## src/rtl/video_in_tracker.sv

```systemverilog
// Video input front end: registers the RGB888/DE/sync bus, packs pixels to 12 bits,
// tracks x/y position and measures active geometry. Define TESTPAT_EN to add the tp_en test pattern.
module video_in_tracker #(
  parameter int unsigned CW       = 12,
  parameter bit          SYNC_POL = 1'b0
) (
  input  logic          clk,
  input  logic          rst_n,
  input  logic          de_in,
  input  logic          hs_in,
  input  logic          vs_in,
  input  logic [7:0]    b_in,
  input  logic [7:0]    r_in,
  input  logic [7:0]    g_in,
  input  logic          err_clr,
`ifdef TESTPAT_EN
  input  logic          tp_en,
`endif
  output logic [11:0]   pix_out,
  output logic          pix_valid,
  output logic [CW-1:0] x_out,
  output logic [CW-1:0] y_out,
  output logic          sol,
  output logic          eol,
  output logic          sof,
  output logic          hs_out,
  output logic          vs_out,
  output logic [15:0]   width_meas,
  output logic [15:0]   height_meas,
  output logic          meas_valid,
  output logic          width_err
);

  localparam int unsigned MW = 16;
  localparam int unsigned PW = 12;
  localparam logic [CW-1:0] XMAX = {CW{1'b1}};
  localparam logic [MW-1:0] LMAX = {MW{1'b1}};

  typedef enum logic [1:0] {WAIT_VS, WAIT_DE, ACTIVE, HBLANK} state_t;
  typedef struct packed {
    logic [3:0] b;
    logic [3:0] r;
    logic [3:0] g;
  } pix_t;

  state_t        state, state_n;
  logic          de1, hs1, vs1, vs1_d, de2;
  pix_t          px1;
  logic [MW-1:0] lines, lines_n, ref_w, ref_w_n;
  logic          ref_ok, ref_ok_n;

  logic [PW-1:0] pix_n;
  logic          valid_n, sol_n, eol_n, sof_n, mvalid_n, err_n;
  logic [CW-1:0] x_n, y_n;
  logic [MW-1:0] width_n, height_n, w_c;
  logic          vs_edge_c, de_rise_c, mismatch_c;

  // Nibble truncation drops the low input bits on purpose.
  logic unused_lsbs;
  assign unused_lsbs = ^{b_in[3:0], r_in[3:0], g_in[3:0]};

`ifdef TESTPAT_EN
  logic tp1;
`endif

  // Next-state, coordinate and measurement logic for the pixel currently in S1.
  // de_in is the following pixel, so a falling DE is seen one pixel ahead for eol.
  always_comb begin
    vs_edge_c  = (vs1 == SYNC_POL) && (vs1_d != SYNC_POL);
    de_rise_c  = de1 && !de2;
    state_n    = state;
    x_n        = x_out;
    y_n        = y_out;
    valid_n    = 1'b0;
    sol_n      = 1'b0;
    eol_n      = 1'b0;
    sof_n      = 1'b0;
    mismatch_c = 1'b0;

    if (vs_edge_c) begin
      state_n = WAIT_DE;
    end else begin
      case (state)
        WAIT_VS: state_n = WAIT_VS;
        WAIT_DE: begin
          if (de_rise_c) begin
            valid_n = 1'b1;
            sol_n   = 1'b1;
            sof_n   = 1'b1;
            x_n     = '0;
            y_n     = '0;
            state_n = ACTIVE;
          end
        end
        ACTIVE: begin
          if (de1) begin
            valid_n = 1'b1;
            x_n     = (x_out == XMAX) ? XMAX : x_out + CW'(1);
          end else begin
            state_n = HBLANK;
          end
        end
        HBLANK: begin
          if (de_rise_c) begin
            valid_n = 1'b1;
            sol_n   = 1'b1;
            x_n     = '0;
            y_n     = (y_out == XMAX) ? XMAX : y_out + CW'(1);
            state_n = ACTIVE;
          end
        end
        default: state_n = WAIT_VS;
      endcase
      if (valid_n && !de_in) begin
        eol_n   = 1'b1;
        state_n = HBLANK;
      end
    end

    w_c     = MW'(x_n) + MW'(1);
    width_n = eol_n ? w_c : width_meas;

    lines_n  = lines;
    height_n = height_meas;
    mvalid_n = meas_valid;
    ref_ok_n = ref_ok;
    ref_w_n  = ref_w;
    if (vs_edge_c) begin
      lines_n  = '0;
      ref_ok_n = 1'b0;
      if (lines != '0) begin
        height_n = lines;
        mvalid_n = 1'b1;
      end
    end else if (eol_n) begin
      if (lines != LMAX) lines_n = lines + MW'(1);
      if (!ref_ok) begin
        ref_w_n  = w_c;
        ref_ok_n = 1'b1;
      end else begin
        mismatch_c = (w_c != ref_w);
      end
    end
    err_n = mismatch_c | (width_err & ~err_clr);

    pix_n = valid_n ? PW'(px1) : '0;
`ifdef TESTPAT_EN
    if (valid_n && tp1) pix_n = {x_n[7:4], y_n[7:4], x_n[3:0] ^ y_n[3:0]};
`endif
  end

  // S1 input capture and S2 output registers, both on the falling pixel-clock edge.
  always_ff @(negedge clk or negedge rst_n) begin
    if (!rst_n) begin
      de1         <= 1'b0;
      hs1         <= 1'b0;
      vs1         <= 1'b0;
      vs1_d       <= 1'b0;
      de2         <= 1'b0;
      px1         <= '0;
      state       <= WAIT_VS;
      lines       <= '0;
      ref_w       <= '0;
      ref_ok      <= 1'b0;
      pix_out     <= '0;
      pix_valid   <= 1'b0;
      x_out       <= '0;
      y_out       <= '0;
      sol         <= 1'b0;
      eol         <= 1'b0;
      sof         <= 1'b0;
      hs_out      <= 1'b0;
      vs_out      <= 1'b0;
      width_meas  <= '0;
      height_meas <= '0;
      meas_valid  <= 1'b0;
      width_err   <= 1'b0;
    end else begin
      de1         <= de_in;
      hs1         <= hs_in;
      vs1         <= vs_in;
      vs1_d       <= vs1;
      de2         <= de1;
      px1         <= {b_in[7:4], r_in[7:4], g_in[7:4]};
      state       <= state_n;
      lines       <= lines_n;
      ref_w       <= ref_w_n;
      ref_ok      <= ref_ok_n;
      pix_out     <= pix_n;
      pix_valid   <= valid_n;
      x_out       <= x_n;
      y_out       <= y_n;
      sol         <= sol_n;
      eol         <= eol_n;
      sof         <= sof_n;
      hs_out      <= hs1;
      vs_out      <= vs1;
      width_meas  <= width_n;
      height_meas <= height_n;
      meas_valid  <= mvalid_n;
      width_err   <= err_n;
    end
  end

`ifdef TESTPAT_EN
  always_ff @(negedge clk or negedge rst_n) begin
    if (!rst_n) tp1 <= 1'b0;
    else        tp1 <= tp_en;
  end
`endif

endmodule

```

## config.mk

```make
export PLATFORM = ihp-sg13g2
export DESIGN_NAME = video_in_tracker
export DESIGN_NICKNAME = d
export VERILOG_FILES = /design/src/rtl/video_in_tracker.sv
export SDC_FILE = /design/constraint.sdc
export NUM_CORES = 1
export LEC_CHECK = 0
export BUFFER_PORTS_ARGS = -buffer_cell sg13g2_buf_4
export CORE_MARGIN = 24
export CORE_UTILIZATION = 32
export CTS_BUF_LIST = sg13g2_buf_8 sg13g2_buf_16
export CTS_CLUSTER_SIZE = 5
export DETAILED_ROUTE_END_ITERATION = 16
export GPL_TIMING_DRIVEN = 0
export MAX_ROUTING_LAYER = Metal4
export PLACE_DENSITY_LB_ADDON = 0.08
export SLEW_MARGIN = 40
export SYNTH_ARGS = -nofsm -noshare
export SYNTH_HDL_FRONTEND = slang
export SYNTH_SLANG_ARGS = --single-unit
```

## constraint.sdc

```tcl
create_clock -name clk -period 2.2 [get_ports clk]
set_clock_uncertainty 0.05 [all_clocks]
set_input_delay 0.33 -clock clk [delete_from_list [all_inputs] [get_ports clk]]
set_output_delay 0.33 -clock clk [all_outputs]
set_load 0.02 [all_outputs]
```

## ihp-sg13g2_excerpts/config.mk

```make
# Excerpt of ihp-sg13g2/config.mk
# The design's config.mk overrides what is set with ?=.
export DONT_USE_CELLS += \
sg13g2_lgcp_1 \
sg13g2_sighold \
sg13g2_slgcp_1 \
sg13g2_dfrbp_2
export CORE_MARGIN ?= 17.5
export PLACE_DENSITY ?= 0.65
export MIN_ROUTING_LAYER    ?= Metal2
export MAX_ROUTING_LAYER    ?= Metal5
```

## ihp-sg13g2_excerpts/tech.lef

```lef
# Excerpt of ihp-sg13g2/lef/sg13g2_tech.lef
LAYER Metal2
  TYPE ROUTING ;
  DIRECTION VERTICAL ;
  PITCH 0.48 ;
  WIDTH 0.20 ;
END Metal2
LAYER Metal3
  TYPE ROUTING ;
  DIRECTION HORIZONTAL ;
  PITCH 0.42 ;
  WIDTH 0.20 ;
END Metal3
LAYER Metal4
  TYPE ROUTING ;
  DIRECTION VERTICAL ;
  PITCH 0.48 ;
  WIDTH 0.20 ;
END Metal4
LAYER Metal5
  TYPE ROUTING ;
  DIRECTION HORIZONTAL ;
  PITCH 0.42 ;
  WIDTH 0.20 ;
END Metal5
# Excerpt of ihp-sg13g2/lef/sg13g2_stdcell.lef
SITE CoreSite
  CLASS CORE ;
  SIZE 0.48 BY 3.78 ;
END CoreSite
```

## ihp-sg13g2_excerpts/setRC.tcl

```tcl
# Excerpt of ihp-sg13g2/setRC.tcl
# kohm/um and pF/um, for estimates until the routed wires are extracted.
set_layer_rc -layer Metal2 -resistance 2.53519E-03 -capacitance 1.69121E-04
set_layer_rc -layer Metal3 -resistance 1.54329E-03 -capacitance 1.82832E-04
set_layer_rc -layer Metal4 -resistance 6.31424E-04 -capacitance 1.66454E-04
set_layer_rc -layer Metal5 -resistance 6.84051E-04 -capacitance 8.57431E-05
set_wire_rc -signal -resistance 2.07259E-03 -capacitance 1.73072E-04
set_wire_rc -clock -resistance 2.48603E-03 -capacitance 1.44812E-04
```

## ihp-sg13g2_excerpts/cells.lib

```liberty
/* An excerpt, not the whole library; the values are those that the flow read. Cells: for some kinds
   of gate, the type with the most instances after synthesis (run 1). Other cells, attributes and
   tables are omitted. */
/* ihp-sg13g2/lib/sg13g2_stdcell_typ_1p20V_25C.lib */
library (sg13g2_stdcell_typ_1p20V_25C) {
  delay_model : table_lookup;
  capacitive_load_unit (1,pf);
  leakage_power_unit : "1pW";
  time_unit : "1ns";
  voltage_unit : "1V";
  nom_temperature : 25;
  nom_voltage : 1.2;
  operating_conditions (sg13g2_stdcell_typ_1p20V_25C) {
    process : 1;
    temperature : 25;
    voltage : 1.2;
  }
  cell (sg13g2_dfrbpq_1) {
    area : 48.9888;
    cell_leakage_power : 510.516;
    pin (Q) {
      direction : "output";
      function : "IQ";
    }
    pin (CLK) {
      direction : "input";
      capacitance : 0.00276968;
    }
    pin (D) {
      direction : "input";
      capacitance : 0.00141962;
    }
    pin (RESET_B) {
      direction : "input";
      capacitance : 0.00508666;
    }
    ff (IQ,IQN) {
      clear : "RESET_B'";
      clocked_on : "CLK";
      next_state : "D";
    }
  }
  cell (sg13g2_inv_1) {
    area : 5.4432;
    cell_leakage_power : 63.0032;
    pin (Y) {
      direction : "output";
      function : "!(A)";
    }
    pin (A) {
      direction : "input";
      capacitance : 0.00286745;
    }
  }
  cell (sg13g2_nand2_1) {
    area : 7.2576;
    cell_leakage_power : 81.2456;
    pin (Y) {
      direction : "output";
      function : "!(A*B)";
    }
    pin (A) {
      direction : "input";
      capacitance : 0.00288593;
    }
    pin (B) {
      direction : "input";
      capacitance : 0.00297812;
    }
  }
  cell (sg13g2_o21ai_1) {
    area : 9.072;
    cell_leakage_power : 126.64;
    pin (Y) {
      direction : "output";
      function : "!((A1+A2)*B1)";
    }
    pin (A1) {
      direction : "input";
      capacitance : 0.00337155;
    }
    pin (A2) {
      direction : "input";
      capacitance : 0.0033406;
    }
    pin (B1) {
      direction : "input";
      capacitance : 0.00320963;
    }
  }
}
```

# ---- After elaboration in Yosys (flattened, before gate mapping)
# Index checks and enable logic that the tools add are counted.
dict set report totals {
  ff_bits 127
  in_bits 30
  word_cells 95
}
dict set report op_classes {
  n_addsub 4
  eq_ne 11
  n_mux 34
  bitwise_logic 6
  n_reduce_logical 16
}
# op n
set op_table {}
lappend op_table {{$mux W12} 8}
lappend op_table {{$mux W16} 3}
lappend op_table {{$pmux W12 S2} 2}
lappend op_table {{$add A12 B1 Y12 const B} 2}
lappend op_table {{$eq A12 B12 Y1 const B} 2}
lappend op_table {{$add A16 B1 Y16 const B} 1}
lappend op_table {{$ne A13 B16 Y1} 1}
lappend op_table {{$ne A16 B16 Y1 const B} 1}
lappend op_table {{$reduce_bool A16 Y1} 1}
lappend op_table {{$mux W1} 15}
lappend op_table {{$add A12 B1 Y13 const B} 1}
lappend op_table {{$mux W2} 4}
lappend op_table {{$pmux W2 S3} 1}
lappend op_table {{$reduce_and A2 Y1} 3}
lappend op_table {{$reduce_bool A2 Y1} 3}
lappend op_table {{$eq A2 B2 Y1 const B} 2}
lappend op_table {{$ne A2 B2 Y1 const B} 2}
lappend op_table {{$ne A4 B1 Y1 const B} 1}
lappend op_table {{$ne A4 B4 Y1 const B} 1}
lappend op_table {{$not A1 Y1} 4}
lappend op_table {{$reduce_and A4 Y1} 1}
lappend op_table {{$logic_and A1 B1 Y1} 3}
lappend op_table {{$reduce_and A3 Y1} 1}
lappend op_table {{$eq A2 B1 Y1 const B} 1}
lappend op_table {{6 further kinds} 7}

# ---- Depth between registers and ports, before layout
# Gate-level depths: netlist (run 1).
dict set report logic_depth {
  ltp_word 11
  mapped_depth 15
}

# ---- Cells and area after synthesis (run 1), for the excerpt's cell types
# lib_cell n area_um2
set synth_cell_usage {}
lappend synth_cell_usage {dfrbpq_1 121 5927.6}
lappend synth_cell_usage {o21ai_1 48 435.5}
lappend synth_cell_usage {nand2_1 46 333.8}
lappend synth_cell_usage {inv_1 30 163.3}
lappend synth_cell_usage {{types not in the excerpt (32)} 305 3356.4}
lappend synth_cell_usage {total 550 10216.6}

==> results.cfg, run 1 <==
[routing]
routedWlPerCell_um = 25.7
wl_metal4_um = 590
vias = 5051
drt-vias-per-instance = 5.54
drt_iter0_drc = 211
routed.top_layer = Metal4
dr_wl_metal3_um = 10200
routedLengthmetal2_um = 12600
ant_nets = 0
drcViolationCount = 0
finalWirelength_um = 23400
dr.pass1.iters = 4

[setup_path]
critPathCaptureType = output pin
cp_slowest_cell = dfrbpq_2
worst-path-buf-inv = 1
max_stage_delay_ns = 0.22
critPathLaunchType = flop
rrSetupSlack_ns = 0.06
critPathTopFamily = flip-flops
worstSetupPathDepth = 1
cp_max_fo = 6
crit_chain = buf_8
worstRegToRegCells = 13
cp_data_arrival_time_ns = 1.80
critical_path_class = reg -> out
worstPathRequired_ns = 1.82

[final_layout]
syn_to_final_growth_pct = 48.0
num-fill-cells = 1848
fin_cells = 912
finish.utilization = 0.487
num_antenna_cells = 0
nets = 937
drive_gt1_frac = 0.273

[pwr]
power.total_mw = 7.09
power_density_nw_per_um2 = 469
vdd_drop_max_mv = 4.30
p_leak_nw = 1110

[floorplan]
num_rows = 46
die_width_um = 227
initial_core_util = 0.329
nWellTaps = 0
die_area_um2 = 51400
chipHeight_um = 227
coreArea_um2 = 31000
ios = 106

[yosys]
synth.distinct_cells = 36
ys_ff_latch = 121
postSynthCellCount = 550
synth_area_per_cell_um2 = 18.6
synth_most_common_cell = dfrbpq_1
yosys.area.top_type = dfrbpq_1
ys_seq_area_frac = 0.580
syn_area_um2 = 10200
synth_commonest_cells = dfrbpq_1, o21ai_1, nand2_1
synth_top_area_share = 0.580
ys.flop_type = dfrbpq_1
synth-warning-count = 1
netlist_top_cells_area = dfrbpq_1, o21ai_1, mux2_1

[global_routing]
track_usage = 0.0839
grt_max_degree = 17
grt_pass1_vias = 5149
grt_remaining_overflow = 0
antenna_found_initial = 0
grt_pass1_wl_um = 35800

[status]
outcome = finished, violations left
violations = max-fanout violations

[timing]
finalSetupViolCount = 0
finalHoldViolCount = 0
worst_slew_pin_slew_ns = 0.323
tns_ns = 0
timing.final.ws_setup_ns = 0.0170
drv_fanout = 1
rsz0062_at_grt = true
slew_headroom = 0.871
slew_violations = 0

[clock_network]
clk_latency_ns = 0.39
cts-root-buf = buf_8
cts_buffers = 49
tritoncts = done
htree_levels = 5
cts.sinks = 121
clk_pin_slew_ns = 0.03
clockBufferDepth = 3

[job]
cap_violations = 0

[placed_design]
dp_cells = 679
place_hpwl_um = 16500
pre_cts_slack_ns = -0.591
place_congestion = 0.648
io_buffer_count = 90

[worst_hold_path]
min_path_type = reg -> reg
hold_depth = 0
-- path summary, 6_finish.rpt --
path                                from         to
worst min-delay path                 hs1     hs_out
min in group asynchronous          rst_n  pix_valid
worst max-delay path            x_out[4]   x_out[4]
worst min register to register       hs1     hs_out
max in group asynchronous          rst_n     px1[9]
worst max register to register  state[0]  width_err
-- metal layers --
metal,GRT usage,up-vias
Metal4,0,0
Metal3,0.0968,106
Metal2,0.151,2247
Metal5,-,-
Metal1,-,2698
-- through the flow --
step                hold WS (ns)  cell area [um2]
detailed placement         0.138            11900
CTS                        0.156            14600
global route               0.165            15100
floorplan                  0.134            10300
finish                     0.151            15100
global placement           0.139            11600
-- where the power goes --
group | internal, mW | switching (mW) | total, mW
Clock | 2.34 | 1.18 | 3.51
Sequential | 3.11 | 0.0411 | 3.15
Combinational | 0.213 | 0.219 | 0.432
Total | 5.66 | 1.44 | 7.09
-- layout make-up --
class	count	area, um2	area share
sequential	121	6000	0.397
inverter	30	171	0.0113
multi-input combinational	352	3710	0.245
clock inverter	128	697	0.0461
clock buffer	49	1500	0.0995
tie	3	21.8	0.00144
buffer	43	524	0.0347
timing repair buffer	186	2490	0.165
-- state kept, by name, indices dropped and copies added (netlist names), 2 cells and up --
register	cells
y_out	12
x_out	12
pix_out	12
ref_w	13
px1	12
state	2
width_meas	13
height_meas	16
lines	16
-- cell families (layout without fill, tap and decap cells) --
group                  after synthesis  in the layout  share of synthesized area
multiplexers                        19             19                     0.0337
AO/OA/AOI/OAI                       94             94                     0.0895
other                                1              3                   0.000710
XOR/XNOR                            28             28                     0.0398
AND/OR/NAND/NOR                    211            211                      0.193
buffers and inverters               76            436                     0.0636
flip-flops                         121            121                      0.580
-- what timing repair did --
item / in CTS / in global routing
hold buffers: 0 / 0
setup endpoints to repair: 73 / 80
setup buffers: 26 / 35
gates resized for setup: 64 / 55
pin swaps: 11 / 23
-- cells in the final DEF, fill, tap and decap left out, drive strengths merged --
cell type,synthesis,layout
a221oi,7,7
a21oi,29,29
nand4,16,16
or4,3,3
a22oi,7,7
and2,22,22
nand2b,11,11
a21o,3,3
o21ai,48,48
nor2,28,28
and3,8,8
nand2,48,48
nand3,24,24
nor4,9,9
tielo,1,3
buf,45,278
nand3b,6,6
mux2,19,19
xnor2,14,14
nor3,16,16
inv,31,158
or2,1,1
xor2,14,14
and4,5,5
or3,4,4
dfrbpq,121,121
nor2b,10,10
No activity file was read; power rests on OpenSTA's default activity.
==> run 2: changes to the inputs <==
REMOVE_ABC_BUFFERS = 1   (was unset)
==> results.cfg, run 2 (same netlist as run 1, synthesis figures left out) <==
[clock_network]
cts.sinks = 121
clk_pin_slew_ns = 0.02
tritoncts = done
cts_buffers = 49
cts-root-buf = buf_8
htree_levels = 5
clk_latency_ns = 0.38
clockBufferDepth = 3

[routing]
wl_metal4_um = 520
drt_iter0_drc = 194
routedLengthmetal2_um = 12500
drt-vias-per-instance = 5.50
vias = 4971
ant_nets = 0
routedWlPerCell_um = 25.8
drcViolationCount = 0
dr.pass1.iters = 4
dr_wl_metal3_um = 10300
finalWirelength_um = 23300

[final_layout]
num-fill-cells = 1865
fin_cells = 904
nets = 929
top_regs = height_meas x16, lines x16
layout_common_cells = inv_1, buf_1, dfrbpq_1
num_antenna_cells = 0
drive_gt1_frac = 0.260
final_common_cell = inv_1
syn_to_final_growth_pct = 46.4
finish.utilization = 0.482
final_cell_area_um2 = 15000

[global_routing]
grt_max_degree = 17
grt_remaining_overflow = 0
antenna_found_initial = 0
grt_pass1_vias = 5184
grt_pass1_wl_um = 35700
track_usage = 0.0838

[worst_hold_path]
hold_depth = 0
holdPathEnd = hs_out
min_path_type = reg -> reg
hold_start = hs1

[timing]
slew_headroom = 0.884
finalHoldViolCount = 0
finalSetupViolCount = 6
drv_fanout = 1
timing.final.ws_setup_ns = -0.0276
tns_ns = -0.127
slew_violations = 0
worst_slew_pin_slew_ns = 0.290
worst_hold_slack_ns = 0.142
rsz0062_at_grt = true

[setup_path]
cp_data_arrival_time_ns = 1.33
rrSetupSlack_ns = 0.03
cp_slowest_cell = nand2b_1
max_stage_delay_ns = 0.14
cp_max_fo = 8
critical_path_class = in -> reg
reg2reg_to = width_err
r2r-start = vs1_d
worstPathRequired_ns = 1.30
critPathLaunchType = input pin
critPathTopFamily = buffers and inverters
worst-path-buf-inv = 7
critPathCaptureType = flop
cp_common_cell = buf_8
worstRegToRegCells = 13
crit_chain = buf_16 > nand3b_1 > buf_1 > nand2b_1 > buf_8 > buf_8 > inv_8 > nand2_2 > buf_8 > buf_8 > nand2_1 > o21ai_1

[floorplan]
nWellTaps = 0
ios = 106
chipHeight_um = 227
num_rows = 46
die_width_um = 227
die_area_um2 = 51400
initial_core_util = 0.329
coreArea_um2 = 31000

[status]
outcome = finished, violations left
violations = max-fanout violations, negative setup slack

[placed_design]
dp_cells = 646
place_hpwl_um = 16200
placed_area_um2 = 11400
place_congestion = 0.668
io_buffer_count = 90

[pwr]
p_leak_nw = 1120
power_density_nw_per_um2 = 475
vdd_drop_max_mv = 9.52

[job]
cap_violations = 0
-- run 2: changes by cell type in the layout (fill, tap and decap cells not counted), moves of 4 or more --
cell	previous run	this run
nand2_2	13	6
nor2b_2	1	5
nand2_1	35	42
nor2b_1	9	5
dfrbpq_2	41	37
dfrbpq_1	80	84
-- run 2: metrics by stage --
step	worst slack (ns)	power, mW
global route	-0.108	7.42
detailed placement	-1.05	3.76
CTS	-0.0255	7.08
global placement	-1.38	3.74
finish	-0.0276	7.10
floorplan	-0.585	3.56
-- run 2: worst max path at each step --
| stage | startpoint | to | slack, ns | cells after the start |
|---|---|---|---|---|
| 2_1_floorplan | de_in | ref_w[0] | -0.59 | 5 |
| 3_3_place_gp | de_in | ref_w[6] | -1.38 | 6 |
| 3_5_place_dp | de_in | ref_w[12] | -1.05 | 12 |
| 4_1_cts | de_in | lines[11] | -0.03 | 10 |
| 5_1_grt | state[0] | width_err | -0.11 | 14 |
| 6_report | de_in | ref_w[12] | -0.03 | 12 |
-- run 2: area by class of cell --
type | count | area [um2] | area share
clock inverters | 128 | 697 | 0.0466
repair buffers | 221 | 2850 | 0.191
inverters | 30 | 176 | 0.0118
multi-input cells | 352 | 3710 | 0.248
flip-flops and latches | 121 | 5990 | 0.401
tie cells | 3 | 21.8 | 0.00146
clock buffers | 49 | 1500 | 0.101
-- run 2: repair_timing --
item | 4_1_cts | 5_1_grt
setup buffers | 48 | 38
gates resized for setup | 75 | 61
endpoints found under the setup margin | 93 | 55
hold buffers | 0 | 0
pin swaps | 20 | 19
-- run 2: worst reg2reg max path, stage delays in order, from the launching register on --
cell      delay (ns)
dfrbpq_2        0.20
nor2b_2         0.10
buf_8           0.08
buf_4           0.09
or4_1           0.22
a22oi_1         0.12
and4_2          0.21
nand4_1         0.10
buf_2           0.11
xnor2_1         0.11
xnor2_1         0.12
or4_1           0.24
a221oi_1        0.17
a21oi_1         0.11
-- run 2: power by group --
part	total [mW]	internal, mW	switching, mW
logic	0.434	0.219	0.214
clock network	3.50	2.33	1.17
registers	3.16	3.11	0.0488
-- run 2: routing by layer --
metal / vias to the layer above / track usage / part of all wire
Metal5: - / - / 0
Metal4: 0 / 0 / 0.022
Metal3: 82 / 0.0994 / 0.44
Metal2: 2203 / 0.148 / 0.54
Metal1: 2686 / - / -
